<file path="config.mk">
export PLATFORM = ihp-sg13g2
export DESIGN_NAME = chacha_key_gen
export DESIGN_NICKNAME = d
export VERILOG_FILES = /design/src/rtl/chacha_keygen_pkg.sv /design/src/rtl/keygen_lfsr32.sv /design/src/rtl/chacha_key_gen.sv
export SDC_FILE = /design/constraint.sdc
export NUM_CORES = 1
export LEC_CHECK = 0
export BUFFER_PORTS_ARGS = -buffer_cell sg13g2_buf_4
export CORE_MARGIN = 20
export CORE_UTILIZATION = 45
export CTS_CLUSTER_DIAMETER = 60
export CTS_CLUSTER_SIZE = 5
export DETAILED_ROUTE_END_ITERATION = 8
export PLACE_DENSITY = 0.68
export RECOVER_POWER = 100
export REMOVE_ABC_BUFFERS = 1
export SYNTH_ARGS = -nofsm -noshare
export SYNTH_HDL_FRONTEND = slang
export SYNTH_SLANG_ARGS = --single-unit
export TNS_END_PERCENT = 20
</file>
<file path="constraint.sdc">
create_clock -name clk -period 1.6 [get_ports clk]
set_input_delay 0.48 -clock clk [delete_from_list [all_inputs] [get_ports clk]]
set_output_delay 0.48 -clock clk [all_outputs]
set_load 0.05 [all_outputs]
</file>
<file path="src/rtl/chacha_keygen_pkg.sv">
// Shared definitions for the ChaCha20 key generator: FSM states, LFSR
// polynomial, default seed and small helper functions.
package chacha_keygen_pkg;

  typedef enum logic [1:0] {
    IDLE   = 2'd0,
    WARMUP = 2'd1,
    FILL   = 2'd2,
    HOLD   = 2'd3
  } kg_state_e;

  // x^32 + x^22 + x^2 + x + 1, right-shifting Galois form
  localparam logic [31:0] LFSR_MASK           = 32'h8020_0003;
  localparam logic [31:0] KEYGEN_DEFAULT_SEED = 32'hACE1_2024;

  // Width of a word index for a key of n words (at least one bit)
  function automatic int unsigned kg_idx_width(input int unsigned n);
    return (n <= 1) ? 32'd1 : 32'($clog2(n));
  endfunction

  // One Galois LFSR step
  function automatic logic [31:0] lfsr_step(input logic [31:0] x);
    return (x >> 1) ^ (x[0] ? LFSR_MASK : 32'h0);
  endfunction

endpackage

</file>
<file path="src/rtl/keygen_lfsr32.sv">
// Free-running 32-bit Galois LFSR with synchronous reseed.
// A zero seed is replaced by SEED so the all-zero lock-up state is unreachable.
// Ports:
//   clk, rst  - clock, synchronous active-high reset (loads SEED)
//   load_i    - load seed_i (or SEED when seed_i is zero) instead of stepping
//   seed_i    - seed value
//   lfsr_o    - current LFSR state
module keygen_lfsr32
  import chacha_keygen_pkg::*;
#(
  parameter logic [31:0] SEED = KEYGEN_DEFAULT_SEED
) (
  input  logic        clk,
  input  logic        rst,
  input  logic        load_i,
  input  logic [31:0] seed_i,
  output logic [31:0] lfsr_o
);

  logic [31:0] lfsr_q;
  logic [31:0] lfsr_d;

  // Step every cycle; a reseed overrides the step
  always_comb begin
    lfsr_d = lfsr_step(lfsr_q);
    if (load_i) begin
      lfsr_d = (seed_i == 32'h0) ? SEED : seed_i;
    end
  end

  always_ff @(posedge clk) begin
    if (rst) begin
      lfsr_q <= SEED;
    end else begin
      lfsr_q <= lfsr_d;
    end
  end

  assign lfsr_o = lfsr_q;

endmodule

</file>
<file path="src/rtl/chacha_key_gen.sv">
// Multi-word key generator: captures NUM_WORDS consecutive LFSR values after
// a warm-up period and offers them as one key on a valid/ready handshake.
// Optional macro KEYGEN_HEALTH_EN adds a repetition-count health test that
// discards a key whose consecutive words repeat and latches health_fail.
// Ports:
//   clk, rst     - clock, synchronous active-high reset
//   start        - request one key (sampled in IDLE, or on a HOLD transfer)
//   seed_load    - reseed the LFSR and abort any generation
//   seed_in      - seed value
//   key_out      - key, word k at [k*WORD_W +: WORD_W]
//   key_valid    - key_out holds a complete key
//   key_ready    - consumer accepts the key
//   busy         - generator in WARMUP or FILL
//   health_fail  - sticky health-test failure (0 without KEYGEN_HEALTH_EN)
module chacha_key_gen
  import chacha_keygen_pkg::*;
#(
  parameter int unsigned WORD_W        = 32,
  parameter int unsigned NUM_WORDS     = 8,
  parameter int unsigned WARMUP_CYCLES = 64,
  parameter logic [31:0] DEFAULT_SEED  = KEYGEN_DEFAULT_SEED,
  parameter int unsigned CONTINUOUS    = 0
) (
  input  logic                        clk,
  input  logic                        rst,
  input  logic                        start,
  input  logic                        seed_load,
  input  logic [WORD_W-1:0]           seed_in,
  output logic [WORD_W*NUM_WORDS-1:0] key_out,
  output logic                        key_valid,
  input  logic                        key_ready,
  output logic                        busy,
  output logic                        health_fail
);

  localparam int unsigned KEY_W = WORD_W * NUM_WORDS;
  localparam int unsigned IDX_W = kg_idx_width(NUM_WORDS);
  localparam int unsigned CNT_W = 16;

  kg_state_e          state_q;
  logic [CNT_W-1:0]   cnt_q;
  logic [IDX_W-1:0]   idx_q;
  logic [KEY_W-1:0]   key_q;
  logic               key_valid_q;
  logic               busy_q;
  logic               hf_q;
  logic [WORD_W-1:0]  lfsr_w;
  logic [WORD_W-1:0]  capture_w;
  logic               health_hit;

  keygen_lfsr32 #(
    .SEED (DEFAULT_SEED)
  ) u_lfsr (
    .clk    (clk),
    .rst    (rst),
    .load_i (seed_load),
    .seed_i (seed_in),
    .lfsr_o (lfsr_w)
  );

  // FILL stores the value the LFSR takes on this same edge
  assign capture_w = lfsr_step(lfsr_w);

`ifdef KEYGEN_HEALTH_EN
  logic [WORD_W-1:0] prev_q;

  // Repetition test against the previous word of the same key
  assign health_hit = (idx_q != '0) && (capture_w == prev_q);

  always_ff @(posedge clk) begin
    if (rst || seed_load) begin
      prev_q <= '0;
    end else if (state_q == FILL) begin
      prev_q <= capture_w;
    end
  end

  assign health_fail = hf_q;
`else
  assign health_hit  = 1'b0;
  assign health_fail = 1'b0;
`endif

  // Control FSM; seed_load outranks every other event
  always_ff @(posedge clk) begin
    if (rst || seed_load) begin
      state_q     <= IDLE;
      cnt_q       <= '0;
      idx_q       <= '0;
      key_q       <= '0;
      key_valid_q <= 1'b0;
      busy_q      <= 1'b0;
      hf_q        <= 1'b0;
    end else begin
      case (state_q)
        IDLE: begin
          if (start && !hf_q) begin
            state_q <= WARMUP;
            cnt_q   <= '0;
            busy_q  <= 1'b1;
          end
        end
        WARMUP: begin
          if (cnt_q == CNT_W'(WARMUP_CYCLES - 1)) begin
            state_q <= FILL;
            cnt_q   <= '0;
            idx_q   <= '0;
          end else begin
            cnt_q <= cnt_q + CNT_W'(1);
          end
        end
        FILL: begin
          if (health_hit) begin
            hf_q    <= 1'b1;
            key_q   <= '0;
            idx_q   <= '0;
            busy_q  <= 1'b0;
            state_q <= IDLE;
          end else begin
            key_q[32'(idx_q)*WORD_W +: WORD_W] <= capture_w;
            if (idx_q == IDX_W'(NUM_WORDS - 1)) begin
              idx_q       <= '0;
              key_valid_q <= 1'b1;
              busy_q      <= 1'b0;
              state_q     <= HOLD;
            end else begin
              idx_q <= idx_q + IDX_W'(1);
            end
          end
        end
        HOLD: begin
          if (key_valid_q && key_ready) begin
            key_valid_q <= 1'b0;
            key_q       <= '0;
            idx_q       <= '0;
            if ((CONTINUOUS != 0) || start) begin
              busy_q  <= 1'b1;
              state_q <= FILL;
            end else begin
              state_q <= IDLE;
            end
          end
        end
        default: state_q <= IDLE;
      endcase
    end
  end

  assign key_out   = key_q;
  assign key_valid = key_valid_q;
  assign busy      = busy_q;

endmodule

</file>
; Word-level counts from Yosys, hierarchy flattened
; Cells that the tools add are included.
; W data, S select, Z words.
[word_totals]
register_bits = 311
wordCells = 63
[classes]
bitwise_logic = 1
shift = 2
muxes = 26
addsub = 3
reduce_logical = 14
n_eq_ne = 10
[op_table]
columns = op, n
row1 = $pmux W256 S2, 1
row2 = $bwmux W256, 1
row3 = $mux W256, 1
row4 = $shift A32 B34 Y256 const A, 1
row5 = $shiftx A32 B34 Y256, 1
row6 = $mux W32, 3
row7 = $neg A8 Y34, 1
row8 = $logic_not A32 Y1, 1
row9 = $mux W16, 2
row10 = $pmux W16 S2, 1
row11 = $xor A31 B32 Y32, 1
row12 = $add A16 B1 Y16 const B, 1
row13 = $eq A16 B6 Y1 const B, 1
row14 = $mux W2, 5
row15 = $ne A2 B2 Y1 const B, 5
row16 = $mux W3, 3
row17 = $pmux W3 S3, 1
row18 = $pmux W2 S4, 1
row19 = $reduce_and A3 Y1, 2
row20 = $reduce_bool A3 Y1, 2
row21 = $mux W1, 5
row22 = $reduce_and A5 Y1, 1
row23 = $eq A2 B2 Y1 const B, 2
row24 = $reduce_and A2 Y1, 2
row25 = 10 further kinds, 11

; Longest topological paths before layout
; Gate-level depths: netlist of the first run.
[logic_depth]
ltp_word = 5
mapped_depth = 8
ltp_nobuf = 4

; Modules after synthesis
; From an unflattened synthesis of the first run, not the netlist that was laid out.
[unflattened]
cells_unflattened = 1566
area_unflattened_um2 = 27047.2
[modules_own_cells]
columns = module, area_per_inst_um2, n_inst, cells_each
row1 = chacha_key_gen, 24325.6, 1, 1409
row2 = keygen_lfsr32, 2721.6, 1, 157

; Least setup slack after synthesis of the first run
; Ideal clock, no wire load.
[synth_path]
path_kind = input to register
start = in seed_load
end = reg key_q[10] (netlist: key_out[10])
arrival_ns = 1.196
path_slack_ns = 0.275
n_path_buf = 4
t_required_ns = 1.472
stages = 8
setup_ns = 0.128
path_cell_list = buf_2 nor2_1 buf_4 and4_1 buf_2 buf_4 nand2_1 o21ai_1
[synth_via]
elab_chain_cells = 1
[synth_lines]
columns = element, line_no
row1 = "start, declared", chacha_key_gen.sv:27  ; input logic seed_load,
row2 = $logic_or A1 B1 Y1, chacha_key_gen.sv:86  ; if (rst || seed_load) begin
row3 = "end signal, assigned by index", chacha_key_gen.sv:120  ; key_q[32'(idx_q)*WORD_W +: WORD_W] <= capture_w;
row4 = "end, declared", chacha_key_gen.sv:43  ; logic [KEY_W-1:0] key_q;
; Every way passes these cells.
; A chain may end at the register's enable or synchronous reset.

; Worst setup path in the final report of the first run
[layout_path]
start = reg idx_q[2]
end = reg key_q[201] (netlist: key_out[201])
[layout_via]
elab_chain_cells = 4
elab_cells_between_ends = 5
cone_classes = add/sub (1) / shift (2) / mux (2)
[layout_lines]
columns = element, line_no
row1 = "start, declared", chacha_key_gen.sv:42  ; logic [IDX_W-1:0] idx_q;
row2 = "start signal, assigned", chacha_key_gen.sv:127  ; idx_q <= idx_q + IDX_W'(1);
row3 = $neg A8 Y34 *, chacha_key_gen.sv:120
row4 = $shiftx A32 B34 Y256 / $shift A32 B34 Y256 (equally long branches), chacha_key_gen.sv:120
row5 = $bwmux W256 *, chacha_key_gen.sv:120
row6 = $pmux W256 S2 *, chacha_key_gen.sv:95  ; case (state_q)
; Every way passes the cells marked *; elsewhere a longest branch is shown, timed or not.

==> summary.md, run 1 <==
| Metric | Value |
|---|---|
| WP depth | 5 |
| Worst path slowest cell | o21ai_1 |
| CP bufs+invs | 1 |
| CTS max path bufs | 3 |
| Slew Limit Fails | 0 |
| Clock sink total | 311 |
| Area Overhead vs Synth | 29.8% |
| CTS H-tree lvls | 4 |
| Sequential fraction of the synthesis area | 54.5% |
| N_diodes | 0 |
| Hold depth | 3 |
| Xor/xnor share of the synthesized area | 0.311% |
| # fillers | 3299 |
| P per Cell Area | 592 nW/um^2 |
| Post-route ant nets | 0 |
| # port buffers | 294 |
| Mean routed wirelength per cell | 32.7 um |
| Routability cong. | 0.574 |
| Largest family of logic cells by synthesized area | simple AND/OR/NAND/NOR gates |
| Worst Path Max Fanout | 8 |
| All-Layer GR Usage | 11.9% |
| Syn Inst Count | 1612 |
| Final WL | 78800 um |
| Initial antenna violation count | 0 |
| Worst hold path startpoint | seed_in[25] |
| Worst-Margin Slew | 0.578 ns |
| Die footprint | 83700 um^2 |
| Max-fanout violation count | 1 |
| Post-synthesis simple-gate area fraction | 20.8% |
| Utilization after layout | 59.3% |
| First-pass GRT wire length | 114000 um |
| RR Startpoint | idx_q[2] |
| DP Worst Slack | 0.0247 ns |
| Register-to-Register Path Depth | 5 |
| CP Class | register to register |
| Skew-Pair Late Insertion Delay | 0.39 ns |
| Worst Setup SP | idx_q[2] |
| Metal4 routed WL | 3870 um |
| Cts bufs inserted | 80 |
| Vias per std cell | 6.12 |
| Drt drc | 0 |
| Worst VDD drop | 19.6 mV |
| IO Pins | 296 |
| Grt Metal3 use | 19.2% |
| Number of global-route vias before repair | 14300 |
| Syn Std Cell Area | 28000 um^2 |
| Synth warnings | 1 |
| CP cell instances | nand2b_1, o21ai_1, buf_2, nand4_1, a21oi_1 |
| Initial detailed-routing violation count | 1047 |
| GRT busiest layer | Metal2 |
| Core region area | 61200 um^2 |
| Arrival @ worst endpoint | 1.77 ns |
| Number of hold-repair buffers added at the cts stage | 0 |
| Pin count of the biggest net entering global routing | 17 |
| Final hold violation count | 0 |
| Post-synthesis compound-gate area fraction | 14.8% |
| Final clock skew | 0.0114 ns |
| Relative slew slack | 76.9% |
| Starting Density | 45.7% |
| Total negative slack | 0 ns |
| Clk pin slew, worst setup/hold paths | 0.02 ns |
| Mapped Avg Cell Area | 17.3 um^2 |
| Root Buffer | buf_8 |
| Top delay family on crit path | compound AO/OA/AOI/OAI gates |
| Crit path launch type | register |
| Overflow after GRT | 0 |
| Synth Register Bits | 311 |
| Crit-path max cell delay | 0.48 ns |
| Min Hold Slack | 0.281 ns |
| Tapcell count | 0 |
| Pwr Total | 21.5 mW |
| Metal2 Usage GRT | 28.9% |
| WL Metal3 | 35400 um |
| Metal4 usage in global routing | 0.469% |
| Status | complete, but fails checks |
| Die height | 289 um |
| Count of cell types in the netlist | 40 |
| # rows | 65 |
| Failing checks | fanout limit |
| HP Class | input pin to register |
| Nets@finish | 2443 |
| Die W | 289 um |
| Max frequency | 660 MHz |
| Metal2 Wirelength | 39000 um |
| RSZ-0062 raised after global routing | true |
| CTS tree | done |
| Data required, critical path | 1.86 ns |
| Max-cap viol count | 0 |
| Ratio of cells with drive above 1 in the final layout | 9.09% |
| First-pass DRT Iterations | 5 |
| Detailed Place HPWL | 61700 um |
| Tmin final | 1.51 ns |
| Vias | 14700 |
| Fraction of synthesized area in multiplexers | 0.260% |
| Element type at the critical path end | register |
| Setup ws final | 0.0856 ns |
| Setup violators final | 0 |
| LEAKAGE | 1760 nW |
| Period Utilization, post-route | 94.6% |
## per-stage QoR
step,instances,cell area [um^2]
2_1_floorplan,1711,27700
3_3_place_gp,2320,34600
3_5_place_dp,2321,34600
4_1_cts,2405,38200
5_1_grt,2408,36300
6_report,2408,36300
## worst paths after layout
check	slack [ns]	end
min reg2reg	0.28	key_out[28]
min	0.28	u_lfsr.lfsr_o[25]
max	0.09	key_out[201]
max reg2reg	0.09	key_out[201]
## worst reg2reg max path, stage by stage (launching register included)
cell and delay, ns:
dfrbpq_1 0.28, nand2b_1 0.13, o21ai_1 0.48, buf_2 0.24, nand4_1 0.15, a21oi_1 0.11
## registers in the layout, summed over array words and instances, names as in the netlist
name / count
busy: 1
idx_q: 3
key_valid: 1
state_q: 2
cnt_q: 16
u_lfsr.lfsr_o: 32
key_out: 256
## where the power goes
group	total, mW	internal, mW	switching (mW)
logic	0.544	0.140	0.404
registers	10.7	10.6	0.125
clock network	10.2	7.29	2.95
## layout by cell type, fill, tap and decap left out, drive strengths merged, types with 6 or more instances in the layout
cell,instances
buf,694
dfrbpq,311
tiehi,311
a21oi,269
nand2,224
nand3,215
o21ai,110
nand4,104
a21o,34
nor3,30
nor4,17
inv,17
nor2,16
nand2b,7
nor2b,6
## synthesized netlist by cell type
library cell	number	area [um^2]
a21o_1	34	432
a21oi_1	238	2160
a21oi_2	31	450
a221oi_1	4	58.1
a22oi_1	5	54.2
and2_1	4	36.3
and3_1	5	63.5
and4_1	5	72.6
buf_1	92	668
buf_16	2	90.7
buf_2	61	553
buf_4	14	203
buf_8	42	991
dfrbpq_1	311	15200
inv_1	13	70.8
inv_2	1	7.26
mux2_1	4	72.6
nand2_1	194	1410
nand2_2	30	327
nand2b_1	5	45.4
nand2b_2	2	29.0
nand3_1	215	1950
nand3b_1	2	25.4
nand4_1	104	1130
nor2_1	15	109
nor2_2	1	10.9
nor2b_1	5	45.4
nor2b_2	1	12.7
nor3_1	28	254
nor3_2	2	32.7
nor4_1	16	174
nor4_2	1	21.8
o21ai_1	110	998
or2_1	5	45.4
or3_1	1	12.7
or4_1	1	14.5
tiehi	1	7.26
tielo	1	7.26
xnor2_1	3	43.5
xor2_1	3	43.5
## cell type report
| class | instances | area [um^2] | share of cell area [%] |
|---|---|---|---|
| flip-flops and latches | 311 | 15200 | 42.0 |
| multi-input cells | 1074 | 10100 | 27.9 |
| repair buffers | 613 | 4910 | 13.5 |
| clock buffers | 81 | 3650 | 10.1 |
| tie cells | 312 | 2260 | 6.24 |
| inverters | 14 | 78.0 | 0.215 |
| clock inverters | 3 | 18.1 | 0.0500 |
## what timing repair did
| item | in CTS | in global routing |
|---|---|---|
| resized for setup | 0 | 0 |
| setup buffers | 0 | 3 |
| endpoints found under the setup margin | 0 | 17 |
## layer usage
metal	share of wire, %	vias up
Metal5	0.74	-
Metal3	45	538
Metal4	4.9	23
Metal1	-	7240
Metal2	49	6941
## kinds of logic after synthesis
family	after synthesis
buffers and inverters	225
DFF	311
xor gates and xnor gates	6
AOI/OAI and AO/OA	422
other	2
and+or+nand+nor	642
muxes	4
(Power assumes the default switching activity.)
==> run 2, diff against run 1 <==
Settings changed: CELL_PAD_IN_SITES_DETAIL_PLACEMENT from default to 1, CELL_PAD_IN_SITES_GLOBAL_PLACEMENT from default to 2, CORE_UTILIZATION 45 to 38, PLACE_DENSITY 0.68 to default, PLACE_DENSITY_LB_ADDON from default to 0.1.
==> summary.md, run 2 (synthesis gave the netlist of run 1 again) <==
| Metric | Value |
|---|---|
| Arrival @ worst endpoint | 1.78 ns (about the same) |
| Element type at the critical path end | register |
| Core region area | 72700 um^2 (+19%) |
| Data required, critical path | 1.87 ns (about the same) |
| Commonest non-fill, non-tap cells in the layout | buf_1 (544), dfrbpq_1 (311), tiehi (311) |
| Post-route ant nets | 0 (unchanged) |
| IO Pins | 296 (unchanged) |
| RR Endpoint | key_out[149] |
| LEAKAGE | 2240 nW (+27%) |
| Die footprint | 96900 um^2 (+16%) |
| Clk pin slew, worst setup/hold paths | 0.02 ns (about the same) |
| Vias | 14400 (-2.6%) |
| Hold path endpoint | u_lfsr.lfsr_o[3] |
| Root Buffer | buf_8 |
| Max-cap viol count | 0 (unchanged) |
| Clock sink total | 311 (unchanged) |
| Skew-Pair Late Insertion Delay | 0.40 ns (about the same) |
| Hold depth | 3 (unchanged) |
| Worst-Margin Slew | 0.467 ns (-0.111 ns) |
| Cts bufs inserted | 81 (+1.3%) |
| DP Worst Slack | -0.00402 ns (-0.0287 ns) |
| Worst hold path startpoint | seed_in[3] |
| HP Class | input pin to register |
| Initial detailed-routing violation count | 808 (-23%) |
| Worst Path Max Fanout | 8 (unchanged) |
| Ratio of cells with drive above 1 in the final layout | 9.31% (+0.22 points) |
| Status | complete, but fails checks |
| Most frequent CP cell | buf_1 |
| CTS max path bufs | 3 (unchanged) |
| Max frequency | 660 MHz (-0.12%) |
| Setup violators final | 0 (unchanged) |
| Die W | 311 um (+7.6%) |
| CP cell instances | buf_1, nand2_1, buf_1, buf_1, nand4_1, a21o_1, a21oi_1 |
| CP bufs+invs | 3 (+2) |
| CP Class | register to register |
| N_diodes | 0 (unchanged) |
| Max-fanout violation count | 1 (unchanged) |
| Crit path launch type | register |
| Initial antenna violation count | 1 (+1) |
| RR Startpoint | state_q[1] |
| # port buffers | 294 (unchanged) |
| Commonest non-fill, non-tap cell in the layout | buf_1 |
| P per Cell Area | 595 nW/um^2 (+0.49%) |
| Nets@finish | 2450 (+0.29%) |
| Worst VDD drop | 25.4 mV (+30%) |
| Area Overhead vs Synth | 30.0% |
| CTS tree | done |
| Register-to-Register Path Depth | 7 (+2) |
| Final WL | 87500 um (+11%) |
| Mean routed wirelength per cell | 36.2 um (+11%) |
| Worst path slowest cell | dfrbpq_1 |
| Final hold violation count | 0 (unchanged) |
| Pin count of the biggest net entering global routing | 17 (unchanged) |
| Detailed Place HPWL | 68100 um (+10%) |
| Final clock skew | 0.00510 ns (-0.00632 ns) |
| Top delay family on crit path | buffers and inverters |
| Slew Limit Fails | 0 (unchanged) |
| Number of global-route vias before repair | 14900 (+3.8%) |
| Placement Cell Area | 34600 um^2 (+0.12%) |
| R2R Setup Slk | 0.08 ns (about the same) |
| First-pass GRT wire length | 126000 um (+11%) |
| Setup ws final | 0.0838 ns (-0.00182 ns) |
| Failing checks | fanout limit |
| # rows | 71 (+9.2%) |
| Vias per std cell | 5.94 (-2.9%) |
| Die height | 311 um (+7.6%) |
| First-pass DRT Iterations | 5 (unchanged) |
| Largest register FFs | 256 (unchanged) |
| # fillers | 4998 (+52%) |
| Routability cong. | 0.547 (-4.7%) |
| Relative slew slack | 81.4% (+4.4 points) |
| Drt drc | 0 (unchanged) |
| Tapcell count | 0 (unchanged) |
| Crit-path max cell delay | 0.24 ns (-0.24 ns) |
| CTS H-tree lvls | 4 (unchanged) |
| Starting Density | 38.5% (-7.2 points) |
| Period Utilization, post-route | 94.8% (+0.11 points) |
| All-Layer GR Usage | 11.6% (-0.34 points) |
| Tmin final | 1.52 ns (+0.00182 ns) |
| Design area | 36400 um^2 (+0.22%) |
| Overflow after GRT | 0 (unchanged) |
run 2: final cells by class:
type / count / area, um^2 / area share [%]
clock inverter: 4 / 25.4 / 0.0698
multi-input combinational: 1074 / 10100 / 27.8
tie: 312 / 2260 / 6.23
timing repair buffer: 619 / 4970 / 13.7
clock buffer: 82 / 3680 / 10.1
sequential: 311 / 15200 / 41.9
inverter: 14 / 79.8 / 0.220
run 2: worst max-delay path by stage:
stage                    start            to  slack (ns)  cells after the start
finish              state_q[1]  key_out[149]        0.08                      7
global route          idx_q[2]  key_out[154]      -0.006                      7
CTS                   idx_q[2]  key_out[155]       0.003                      6
detailed placement   key_ready   key_out[48]      -0.004                      7
global placement     seed_load    key_out[6]        0.01                      7
floorplan           state_q[1]  key_out[224]       -5.91                      4
run 2: where the power goes:
group	total (mW)	internal, mW	switching (mW)
registers	10.7	10.6	0.135
clock network	10.4	7.34	3.01
logic	0.572	0.147	0.425
run 2: tightest hold or removal path, stage by stage:
cell and delay, ns:
buf_4 0.06, nand2_1 0.04, a21oi_1 0.05
run 2: repair_timing:
| action | 4_1_cts | 5_1_grt |
|---|---|---|
| resized for setup | 0 | 3 |
| setup buffers | 0 | 2 |
| hold buffers | 0 | 0 |
| endpoints found under the setup margin | 0 | 43 |
run 2: layer usage:
metal / up-vias / GRT usage [%] / wire, um
Metal4: 4 / 0.135 / 2150
Metal2: 6842 / 28.3 / 45500
Metal5: - / 0 / 12
Metal1: 7265 / - / -
Metal3: 250 / 18.9 / 39900
run 2: stage by stage:
stage	setup TNS [ns]	power, mW	std cells	hold slack [ns]	utilization [%]
detailed placement	-0.00402	11.4	2328	0.287	47.6
finish	0	21.7	2416	0.269	50.1
global placement	0	11.4	2328	0.281	47.6
CTS	0	21.7	2414	0.229	52.7
floorplan	-877.55	10.9	1711	0.296	-
global route	-0.00605	22.1	2416	0.221	50.1
